File: config.mk
export PLATFORM = asap7
export DESIGN_NAME = alu_exec_unit
export DESIGN_NICKNAME = d
export VERILOG_FILES = /design/src/rtl/alu_exec_unit.sv
export SDC_FILE = /design/constraint.sdc
export NUM_CORES = 1
export LEC_CHECK = 0
export ABC_AREA = 1
export BUFFER_PORTS_ARGS = -buffer_cell BUFx2_ASAP7_75t_R
export CORE_ASPECT_RATIO = 0.9
export CORE_MARGIN = 3
export CORE_UTILIZATION = 60
export CORNER = TC
export CTS_CLUSTER_SIZE = 12
export DETAILED_ROUTE_END_ITERATION = 6
export GPL_ROUTABILITY_DRIVEN = 0
export PLACE_DENSITY = 0.81
export SETUP_SLACK_MARGIN = 20.0
export SLEW_MARGIN = 40
export SYNTH_ARGS = -nofsm -noshare
export SYNTH_HDL_FRONTEND = slang
export SYNTH_SLANG_ARGS = --single-unit
File: constraint.sdc
# times in ps, capacitances in fF
create_clock -name Clk -period 610 [get_ports Clk]
set_clock_uncertainty 20 [all_clocks]
set_input_delay 122 -clock Clk [delete_from_list [all_inputs] [get_ports Clk]]
set_output_delay 122 -clock Clk [all_outputs]
set_load 1 [all_outputs]
File: src/rtl/alu_exec_unit.sv
// ALU execution unit: single-cycle logic/arith/compare ops,
// iterative one-bit-per-cycle shifter, valid/ready on both sides.
module alu_exec_unit #(
    parameter int WIDTH   = 32,
    parameter int SHAMT_W = 5
) (
    input  logic               Clk,
    input  logic               Rst_n,
    input  logic               InValid,
    output logic               InReady,
    input  logic [3:0]         ALUCtrl,
    input  logic [WIDTH-1:0]   OpA,
    input  logic [WIDTH-1:0]   OpB,
    input  logic [SHAMT_W-1:0] ShAmt,
    output logic               OutValid,
    input  logic               OutReady,
    output logic [WIDTH-1:0]   Result,
    output logic               Zero,
    output logic               Overflow,
    output logic               IllegalOp
);

    typedef enum logic [1:0] {S_IDLE, S_SHIFT, S_DONE} state_t;
    typedef enum logic [1:0] {SH_LL, SH_RL, SH_RA} sop_t;

    state_t               state_q, state_d;
    sop_t                 sop_q, sop_d;
    logic [WIDTH-1:0]     res_q, res_d;
    logic [WIDTH-1:0]     work_q, work_d;
    logic [SHAMT_W-1:0]   cnt_q, cnt_d;
    logic                 zero_q, zero_d;
    logic                 ovf_q, ovf_d;
    logic                 ill_q, ill_d;

    logic [WIDTH-1:0]     sum, diff, alu_res, shf;
    logic                 alu_ovf, alu_ill, alu_shift;
    sop_t                 alu_sop;

    assign sum  = OpA + OpB;
    assign diff = OpA - OpB;

    // Decode the op and compute the single-cycle result
    always_comb begin
        alu_res   = '0;
        alu_ovf   = 1'b0;
        alu_ill   = 1'b0;
        alu_shift = 1'b0;
        alu_sop   = SH_LL;
        unique case (ALUCtrl)
            4'b0000: alu_res = OpA & OpB;
            4'b0001: alu_res = OpA | OpB;
            4'b0010: begin
                alu_res = sum;
                alu_ovf = (OpA[WIDTH-1] == OpB[WIDTH-1]) &&
                          (sum[WIDTH-1] != OpA[WIDTH-1]);
            end
            4'b0011: begin
                alu_res   = OpA;
                alu_shift = 1'b1;
                alu_sop   = SH_LL;
            end
            4'b0100: begin
                alu_res   = OpA;
                alu_shift = 1'b1;
                alu_sop   = SH_RL;
            end
            4'b0110: begin
                alu_res = diff;
                alu_ovf = (OpA[WIDTH-1] != OpB[WIDTH-1]) &&
                          (diff[WIDTH-1] != OpA[WIDTH-1]);
            end
            4'b0111: alu_res = {{(WIDTH-1){1'b0}},
                                ($signed(OpA) < $signed(OpB))};
            4'b1000: alu_res = sum;
            4'b1001: alu_res = diff;
            4'b1010: alu_res = OpA ^ OpB;
            4'b1011: alu_res = {{(WIDTH-1){1'b0}}, (OpA < OpB)};
            4'b1100: alu_res = ~(OpA | OpB);
            4'b1101: begin
                alu_res   = OpA;
                alu_shift = 1'b1;
                alu_sop   = SH_RA;
            end
            default: alu_ill = 1'b1;
        endcase
    end

    // One-bit step of the iterative shifter
    always_comb begin
        shf = work_q;
        unique case (sop_q)
            SH_LL:   shf = {work_q[WIDTH-2:0], 1'b0};
            SH_RL:   shf = {1'b0, work_q[WIDTH-1:1]};
            SH_RA:   shf = {work_q[WIDTH-1], work_q[WIDTH-1:1]};
            default: shf = work_q;
        endcase
    end

    // Next-state and handshake outputs
    always_comb begin
        state_d  = state_q;
        sop_d    = sop_q;
        res_d    = res_q;
        work_d   = work_q;
        cnt_d    = cnt_q;
        zero_d   = zero_q;
        ovf_d    = ovf_q;
        ill_d    = ill_q;
        InReady  = (state_q == S_IDLE);
        OutValid = (state_q == S_DONE);
        unique case (state_q)
            S_IDLE: begin
                if (InValid) begin
                    if (alu_ill) begin
                        res_d   = '0;
                        zero_d  = 1'b1;
                        ovf_d   = 1'b0;
                        ill_d   = 1'b1;
                        state_d = S_DONE;
                    end else if (alu_shift && (ShAmt != '0)) begin
                        work_d  = OpA;
                        cnt_d   = ShAmt;
                        sop_d   = alu_sop;
                        state_d = S_SHIFT;
                    end else begin
                        res_d   = alu_res;
                        zero_d  = (alu_res == '0);
                        ovf_d   = alu_ovf;
                        ill_d   = 1'b0;
                        state_d = S_DONE;
                    end
                end
            end
            S_SHIFT: begin
                work_d = shf;
                cnt_d  = cnt_q - 1'b1;
                if (cnt_q == SHAMT_W'(1)) begin
                    res_d   = shf;
                    zero_d  = (shf == '0);
                    ovf_d   = 1'b0;
                    ill_d   = 1'b0;
                    state_d = S_DONE;
                end
            end
            S_DONE: begin
                if (OutReady) state_d = S_IDLE;
            end
            default: state_d = S_IDLE;
        endcase
    end

    // State and datapath registers
    always_ff @(posedge Clk or negedge Rst_n) begin
        if (!Rst_n) begin
            state_q <= S_IDLE;
            sop_q   <= SH_LL;
            res_q   <= '0;
            work_q  <= '0;
            cnt_q   <= '0;
            zero_q  <= 1'b0;
            ovf_q   <= 1'b0;
            ill_q   <= 1'b0;
        end else begin
            state_q <= state_d;
            sop_q   <= sop_d;
            res_q   <= res_d;
            work_q  <= work_d;
            cnt_q   <= cnt_d;
            zero_q  <= zero_d;
            ovf_q   <= ovf_d;
            ill_q   <= ill_d;
        end
    end

    assign Result    = res_q;
    assign Zero      = zero_q;
    assign Overflow  = ovf_q;
    assign IllegalOp = ill_q;

endmodule

==> metrics.csv, run 1 <==
metric,value,unit
status,"finished, final reports clean",
routed_wl,5710,um
core,327,sq um
grt_overflow,0,
crit_path_start_kind,primary input,
hpwl,4850,um
yosys.cell_types.count,44,
antenna_cells,0,
critPathArrivalTime,538,ps
numClockSinks,76,
r2r_start,sop_q[0],
fin_nets,2068,
power,1.13,mW
leakage,148,nW
p_per_area,5360,nW/um^2
netSwitchingFraction,0.495,
cts_tree,done,
worstSetupStartpoint,OpA[1],
min_from,IllegalOp,
cap_violations,0,
initial_core_util,0.615,
wl_per_cell,2.69,um
reg2reg_slack,169,ps
place_ws,48.0,ps
fin_hold_ws,36.9,ps
setup_viol,0,
max_slew.worst_pin.slew,206,ps
slew_violations,0,
dieArea,591,sq um
clk_transition_reported_paths,24,ps
hold_path_class,flop to flop,
cts_made_buffers,9,
drt_iter0_markers,336,
worst_slack,111,ps
drcViolationCount,0,
ioPinCount,114,
power.share.combinational,0.686,
rsz0062_at_grt,no,
synth-warning-count,1,
syn_area,201,sq um
vias,16947,
setup-tns-final,0,ps
async_flop_share,1.00,
fin_crit,499,ps
slew_headroom,0.355,
routed_via_density,7.99,
io_buffers,113,
ant_nets,0,
dieWidth,25.3,um
synth_flop_cell,DFFASRHQNx1,
fin_crit_sh,0.819,
mostFrequentLayoutCells,"INVx1 (264), NOR2x1 (231), NAND2x1 (223)",
drive_gt1_frac,0.223,
seqPwrFrac,0.234,
track_usage,0.113,
grt_first_pass_wirelength,8350,um
clock_latency,65,ps
cts-resized-gates,0,
htreeDepth,3,
drt-pass1-iter-count,4,
grt_max_degree,81,
critPathKind,primary input to flop,
final_common_cell,INVx1,
grt_pass1_vias,14898,
power.switching,0.561,mW
cts_buffer_depth,2,
power.share.clock,0.079,
fmax,2.00,GHz
synth_cells,1856,
avgSynthCellArea,0.108,sq um
cts_hold_buf,0,
core.rowCount,63,
p_int,0.573,mW
die_height,23.4,um
ys_seq_area_frac,0.143,
area_growth,5.26,%
required,649,ps
endpoint_kind,flop,
clock-root-buffer,BUFx4,
final_hold_viol_count,0,
cp_max_fo,8,
vdd_ir_drop_max,3570,uV
synth-seq-cells,76,
post-cts-setup-buffers,0,
power groups by stage:
stage               logic (mW)  clock network (mW)  registers, mW
floorplan                0.651                   0          0.264
global placement         0.762                   0          0.269
detailed placement       0.771                   0          0.270
CTS                      0.773              0.0901          0.266
global route             0.810              0.0943          0.269
finish                   0.778              0.0901          0.266
flip-flops by register name, indices dropped and copies added, names as in the netlist:
| register | flops |
|---|---|
| Result | 32 |
| work_q | 32 |
| cnt_q | 5 |
| sop_q | 2 |
| state_q | 2 |
| IllegalOp | 1 |
| Overflow | 1 |
| Zero | 1 |
critical path, stage by stage:
cell     delay [ps]
BUFx2            31
INVx1            36
FAx1             55
INVx1            38
NOR2x1           25
OAI21x1          24
OAI21x1          30
AOI21x1          26
AND2x2           27
OAI21x1          17
NOR2x2           15
NAND3x1          21
NOR2x1           14
NAND2x1          15
NOR2x1           14
NAND2x1          13
AOI21x1          10
Yosys cell counts, types with 26 or more instances:
cell type	number	area share
BUFx2	42	0.015
NOR2x2	33	0.024
AND2x2	71	0.031
NOR2x1	231	0.10
AO22x1	26	0.017
OAI21x1	157	0.091
DFFASRHQNx1	76	0.14
OA21x2	44	0.022
INVx1	265	0.058
AO21x1	149	0.065
XOR2x2	41	0.033
AOI21x1	217	0.13
NAND2x1	223	0.097
NAND2x2	29	0.021
routing by layer:
| layer | routed length (um) | share of wire | global-route usage | up-vias |
|---|---|---|---|---|
| M4 | 1010 | 0.18 | 0.0377 | 215 |
| M5 | 332 | 0.058 | 0.0414 | 10 |
| M1 | - | - | - | 6258 |
| M2 | 1730 | 0.30 | 0.249 | 9012 |
| M3 | 2630 | 0.46 | 0.221 | 1452 |
| M6 | 5 | 0.00088 | 0 | 0 |
| M7 | 0 | 0 | 0 | - |
worst paths after layout:
kind	endpoint	cells after the start
max	Zero	17
min	IllegalOp	1
max reg2reg	Zero	9
min reg2reg	IllegalOp	1
max in group asynchronous	Result[31]	2
min in group asynchronous	work_q[3]	1
kinds of logic after synthesis:
family	synth area share
other	0.000218
XOR/XNOR	0.0527
AO/OA/AOI/OAI	0.372
adder cells (fa/ha/maj)	0.00399
buffers and inverters	0.104
AND/OR/NAND/NOR	0.324
flip-flops	0.143
final cells by class:
class | instances | area (sq um)
Clock inverter | 4 | 0.292
Sequential cell | 76 | 28.8
Clock buffer | 12 | 1.24
Fill cell | 1864 | 115
Tap cell | 126 | 3.67
Inverter | 289 | 13.1
Multi-Input combinational cell | 1407 | 151
Timing Repair Buffer | 130 | 9.91
Tie cell | 76 | 3.32
metrics by stage:
stage	cells	area, sq um	utilization
after floorplan	1931	204	-
after global placement	2104	210	0.642
after detailed placement	2104	210	0.642
after CTS	2120	212	0.647
after global routing	2120	212	0.647
final	2120	212	0.647
No activity file was read; power rests on OpenSTA's default activity.
==> inputs of run 2 (changes only) <==
--- a/config.mk
+++ b/config.mk
@@ -5,16 +5,16 @@
 export SDC_FILE = /design/constraint.sdc
 export NUM_CORES = 1
 export LEC_CHECK = 0
-export ABC_AREA = 1
+export ABC_AREA = 0
 export BUFFER_PORTS_ARGS = -buffer_cell BUFx2_ASAP7_75t_R
 export CORE_ASPECT_RATIO = 0.9
 export CORE_MARGIN = 3
-export CORE_UTILIZATION = 60
+export CORE_UTILIZATION = 56
 export CORNER = TC
 export CTS_CLUSTER_SIZE = 12
 export DETAILED_ROUTE_END_ITERATION = 6
 export GPL_ROUTABILITY_DRIVEN = 0
-export PLACE_DENSITY = 0.81
+export PLACE_DENSITY = 0.8
 export SETUP_SLACK_MARGIN = 20.0
 export SLEW_MARGIN = 40
 export SYNTH_ARGS = -nofsm -noshare
==> constraint.sdc (replaced) <==
# times in ps, capacitances in fF
create_clock -name Clk -period 419 [get_ports Clk]
set_clock_uncertainty 20 [all_clocks]
set_input_delay 83.8 -clock Clk [delete_from_list [all_inputs] [get_ports Clk]]
set_output_delay 83.8 -clock Clk [all_outputs]
set_load 1 [all_outputs]
==> run 2 against run 1 <==
The run now ends with negative setup slack unresolved. Highest routed layer unchanged. Sequential share of layout area down 1.5 points. Largest cell class unchanged. Synthesized cell count down 11%. Utilization up 7.6 points. Die area up 0.76%. Design area up 12%.
==> metrics.csv, run 2 <==
metric,value,unit
async_flop_share,1.00,
drive_gt1_frac,0.510,
clock-root-buffer,BUFx4,
synth_simple_gate_area_share,0.249,
ys_top_cells_by_area,"DFFASRHQNx1 (15%), AO21x1 (10%), AND2x2 (6.8%), OA21x2 (5.2%), AO221x1 (4.9%)",
violations,negative setup slack,
synth_flop_cell,DFFASRHQNx1,
avgSynthCellArea,0.115,sq um
max_slew.worst_pin.slew,136,ps
cts_hold_buf,0,
drcViolationCount,0,
fin_crit,504,ps
crit_path_start_kind,primary input,
core,329,sq um
slew_headroom,0.574,
core.rowCount,63,
leakage,200,nW
drt-pass1-iter-count,5,
utilization,0.723,
worst_path_most_repeated_cell,AND5x1,
hpwl,4990,um
yosysTopAreaCellShare,0.152,
endpoint_kind,flop,
drt_iter0_markers,578,
m4_wirelength,1260,um
rsz0062_at_grt,yes,
grt_overflow,0,
r2r_start,cnt_q[2],
synth-warning-count,1,
ys_seq_area_frac,0.152,
vias,18907,
area_growth,25.5,%
syn_area,190,sq um
cap_violations,0,
fin_nets,2216,
numClockSinks,76,
grt_pass1_vias,16539,
synth_area_leader_cell,DFFASRHQNx1,
wl_per_cell,2.69,um
ioPinCount,114,
mostFrequentLayoutCells,"BUFx3 (389), AO21x1 (218), AND2x2 (139)",
cts_made_buffers,9,
io_buffers,113,
dieArea,596,sq um
path_cells,BUFx12f -> INVx5 -> AND2x4 -> FAx1 -> INVx1 -> MAJx2 -> AO21x2 -> OR4x1 -> AND5x1 -> AO22x2 -> AND5x2 -> AND5x1 -> AND5x1 -> AND5x1 -> AND4x1 -> AO221x2,
initial_core_util,0.576,
fmax,1.98,GHz
dieWidth,25.4,um
slew_violations,0,
synth_comb_area_leader,compound AO/OA/AOI/OAI gates,
track_usage,0.117,
wl_m2,1700,um
grt_max_degree,57,
wl_m3,2870,um
required,445,ps
clock_latency,65,ps
fin_crit_sh,1.20,
die_height,23.5,um
antenna_cells,0,
grt_first_pass_wirelength,9060,um
routed_wl,6110,um
vdd_ir_drop_max,4260,uV
worstSetupStartpoint,OpA[0],
cts_tree,done,
yosys.cell_types.count,48,
p_per_area,7930,nW/um^2
yosysMostFrequentCell,AO21x1,
routed_via_density,8.34,
path_delay_family,simple AND/OR/NAND/NOR gates,
hold_path_class,primary input to async pin,
fin_hold_ws,5.51,ps
final_hold_viol_count,0,
htreeDepth,3,
cts_buffer_depth,2,
path_buf_inv,3,
synth-seq-cells,76,
crit_path_top_delay_cell,AND5x1,
critPathArrivalTime,531,ps
critPathKind,primary input to flop,
ant_nets,0,
slowest_delay,41,ps
clk_transition_reported_paths,23,ps
synthAdderAreaFrac,0.0354,
status,"finished, violations left",
synth_cells,1655,
setup_viol,21,
synth_xor_xnor_area_share,0.0705,
final_common_cell,BUFx3,
worst_slack,-85.3,ps
synth_compound_area_frac,0.399,
synth_common_cells,"AO21x1 (222), AND2x2 (147), INVx1 (137), BUFx2 (107), NAND2x1 (99)",
cp_max_fo,4,
[run 2: cell count changes after synthesis, moves of 53 or more]
cell,change
NOR2x1,-159
BUFx2,+65
OA21x2,+53
AOI21x1,-180
OAI21x1,-134
INVx1,-128
OA211x2,+65
AND2x2,+76
NAND2x1,-124
AO21x1,+73
[run 2: cell families (layout without fill, tap and decap cells)]
family / Yosys count / after routing
AO/OA/AOI/OAI: 650 / 650
XOR/XNOR: 83 / 83
adder cells (fa/ha/maj): 50 / 50
buffers and inverters: 281 / 693
flip-flops: 76 / 76
other: 1 / 76
AND/OR/NAND/NOR: 514 / 514
[run 2: where the power goes]
group          switching [mW]  internal (mW)
logic                   0.614          0.686
clock network          0.0716         0.0756
registers              0.0794          0.361
[run 2: final timing paths]
| check | endpoint | slack (ps) | depth (start not counted) |
|---|---|---|---|
| worst max register to register | Zero | -63 | 12 |
| max in group asynchronous | Overflow | 265 | 2 |
| worst max-delay path | Zero | -85 | 16 |
| worst min-delay path | cnt_q[4] | 6 | 1 |
| worst min register to register | Result[27] | 37 | 1 |
| min in group Clk | state_q[1] | 23 | 3 |
[run 2: metal layers]
layer | track usage | vias up | share of wire
M5 | 0.0262 | 12 | 0.040
M6 | 0 | 0 | 0.0051
M3 | 0.235 | 2150 | 0.47
M1 | - | 6860 | -
M4 | 0.0465 | 249 | 0.21
M2 | 0.257 | 9636 | 0.28
M7 | 0 | - | 0
[run 2: worst register-to-register path, stage delays in order (launching register included)]
cell         delay (ps)
DFFASRHQNx1          63
AND4x1               35
AND3x1               30
AO21x1               20
NAND2x1              12
AOI21x1              21
AND5x1               45
AND5x2               42
AND5x1               39
AND5x1               39
AND5x1               38
AND4x1               31
AO221x2              29
[run 2: what timing repair did]
action                     in CTS  in global routing
setup buffers                  12                  7
pin swaps                      60                 36
gates resized for setup        69                 16
gates cloned                    1                  0
setup endpoints to repair      29                 29
[run 2: final cells by class]
cell class,instances,area [sq um]
repair buffers,539,49.9
multi-input cells,1297,144
flip-flops and latches,76,28.8
inverters,138,6.27
clock buffers,16,1.79
fillers,1677,90.9
well taps,126,3.67
tie cells,76,3.32
[run 2: per-stage QoR]
step | area [sq um] | std cells | setup slack [ps] | setup TNS, ps | total power [mW]
final | 238 | 2268 | -85.3 | -661 | 1.89
after global routing | 238 | 2268 | -87.1 | -721 | 1.95
after CTS | 237 | 2261 | -76.5 | -332 | 1.87
after detailed placement | 231 | 2232 | -160 | -2657 | 1.71
after global placement | 231 | 2232 | -150 | -2489 | 1.69
after floorplan | 196 | 1730 | -117 | -457 | 1.38
==> inputs of run 3 (changes only) <==
--- a/config.mk
+++ b/config.mk
@@ -9,12 +9,12 @@
 export BUFFER_PORTS_ARGS = -buffer_cell BUFx2_ASAP7_75t_R
 export CORE_ASPECT_RATIO = 0.9
 export CORE_MARGIN = 3
-export CORE_UTILIZATION = 56
+export CORE_UTILIZATION = 49
 export CORNER = TC
 export CTS_CLUSTER_SIZE = 12
 export DETAILED_ROUTE_END_ITERATION = 6
 export GPL_ROUTABILITY_DRIVEN = 0
-export PLACE_DENSITY = 0.8
+export PLACE_DENSITY = 0.72
 export SETUP_SLACK_MARGIN = 20.0
 export SLEW_MARGIN = 40
 export SYNTH_ARGS = -nofsm -noshare
==> run 3 against run 2 <==
The flow still finishes with violations (negative setup slack). Hold slack better by 6.5 ps. Global-route usage shrank 1.0 points. Count of clock-buffer cells in the layout shrank 5. Critical endpoint unchanged. Highest routed layer unchanged.
==> metrics.csv, run 3 (synthesized netlist as in run 2, its figures left out) <==
metric,value,unit
slew_violations,0,
multi_input_area,144,sq um
drive_gt1_frac,0.516,
cp_max_fo,4,
hpwl,5000,um
fin_crit_sh,1.18,
worstSetupStartpoint,OpA[0],
antenna_cells,0,
r2r_end,Zero,
vdd_ir_drop_max,3650,uV
reg2reg_slack,-63,ps
fmax,2.03,GHz
grt_overflow,0,
track_usage,0.106,
wl_m2,1910,um
required,447,ps
leakage,202,nW
crit_path_start_kind,primary input,
grt_max_degree,54,
critPathKind,primary input to flop,
clock-root-buffer,BUFx4,
ant_nets,0,
fin_nets,2227,
fin_crit,493,ps
final_hold_viol_count,0,
drcViolationCount,0,
p_per_area,7840,nW/um^2
clk_transition_reported_paths,25,ps
endpoint_kind,flop,
setup_viol,14,
rr_worst_depth,12,
utilization,0.631,
numClockSinks,76,
dieWidth,26.7,um
cts_tree,done,
cts_made_buffers,9,
initial_core_util,0.499,
routed_via_density,8.21,
ioPinCount,114,
routed_wl,6070,um
postPlaceCellArea,233,sq um
status,"finished, violations left",
wl_m3,2870,um
grt_pass1_vias,16617,
wl_per_cell,2.65,um
drt-pass1-iter-count,4,
area_growth,26.4,%
grt_first_pass_wirelength,9030,um
io_buffers,113,
r2r_start,cnt_q[0],
cts_buffer_depth,2,
drt_iter0_markers,619,
violations,negative setup slack,
vias,18797,
max_slew.worst_pin.slew,142,ps
dieArea,659,sq um
fillers,2095,
mostFrequentLayoutCells,"BUFx3 (394), AO21x1 (217), AND2x2 (137)",
critPathArrivalTime,521,ps
hold_path_class,primary input to async pin,
place_ws,-161,ps
cap_violations,0,
clock_latency,66,ps
worst_slack,-73.6,ps
core,380,sq um
slew_headroom,0.556,
regArea,28.8,sq um
core.rowCount,68,
htreeDepth,3,
die_height,24.7,um
fin_area,240,sq um
final_common_cell,BUFx3,
m4_wirelength,1030,um
rsz0062_at_grt,yes,
## run 3: cell type report
class	instances	area share
clock buffers	11	0.00529
repair buffers	550	0.213
multi-input cells	1297	0.603
inverters	138	0.0264
tie cells	76	0.0139
clock inverters	5	0.00176
well taps	136	0.0166
flip-flops and latches	76	0.120
## run 3: what timing repair did
item | in CTS | in global routing
setup buffers | 16 | 7
hold buffers | 0 | 0
resized for setup | 80 | 17
setup endpoints to repair | 31 | 30
pin swaps | 56 | 19
## run 3: layer usage
metal	part of all wire	global-route usage	vias up
M3	0.47	0.212	1706
M5	0.041	0.0278	6
M7	0	0	-
M2	0.31	0.241	9959
M1	-	-	6884
M6	0.0013	0	0
M4	0.17	0.0320	242
## run 3: power breakdown
group / leakage, nW / switching [mW] / total (mW) / internal (mW)
combinational: 187 / 0.610 / 1.30 / 0.688
sequential: 13.2 / 0.0788 / 0.439 / 0.361
clock: 2.04 / 0.0810 / 0.141 / 0.0602
## run 3: worst max-delay path, cell delays in order
cell and delay (ps):
BUFx12f 14, INVx5 6, AND2x4 18, FAx1 16, INVx1 21, MAJx2 29, AO21x2 27, OR4x1 19
AND5x1 42, AO22x2 25, AND5x1 38, AND5x1 42, AND5x1 39, AND5x1 38, AND4x1 30, AO221x2 29
## run 3: per-stage QoR
stage               power, mW  cells  TNS (ps)  hold WS [ps]
floorplan                1.38   1730      -457          34.8
global placement         1.69   2250     -3052          36.9
detailed placement       1.71   2250     -3292          37.9
CTS                      1.86   2282      -223          12.5
global route             1.94   2289      -341          11.3
finish                   1.88   2289      -330          12.0
## run 3: worst max path at each step
stage                 to  slack [ps]  depth (start not counted)
floorplan           Zero        -117                         15
global placement    Zero        -157                         16
detailed placement  Zero        -161                         16
CTS                 Zero         -66                         16
global route        Zero         -77                         16
finish              Zero         -74                         16
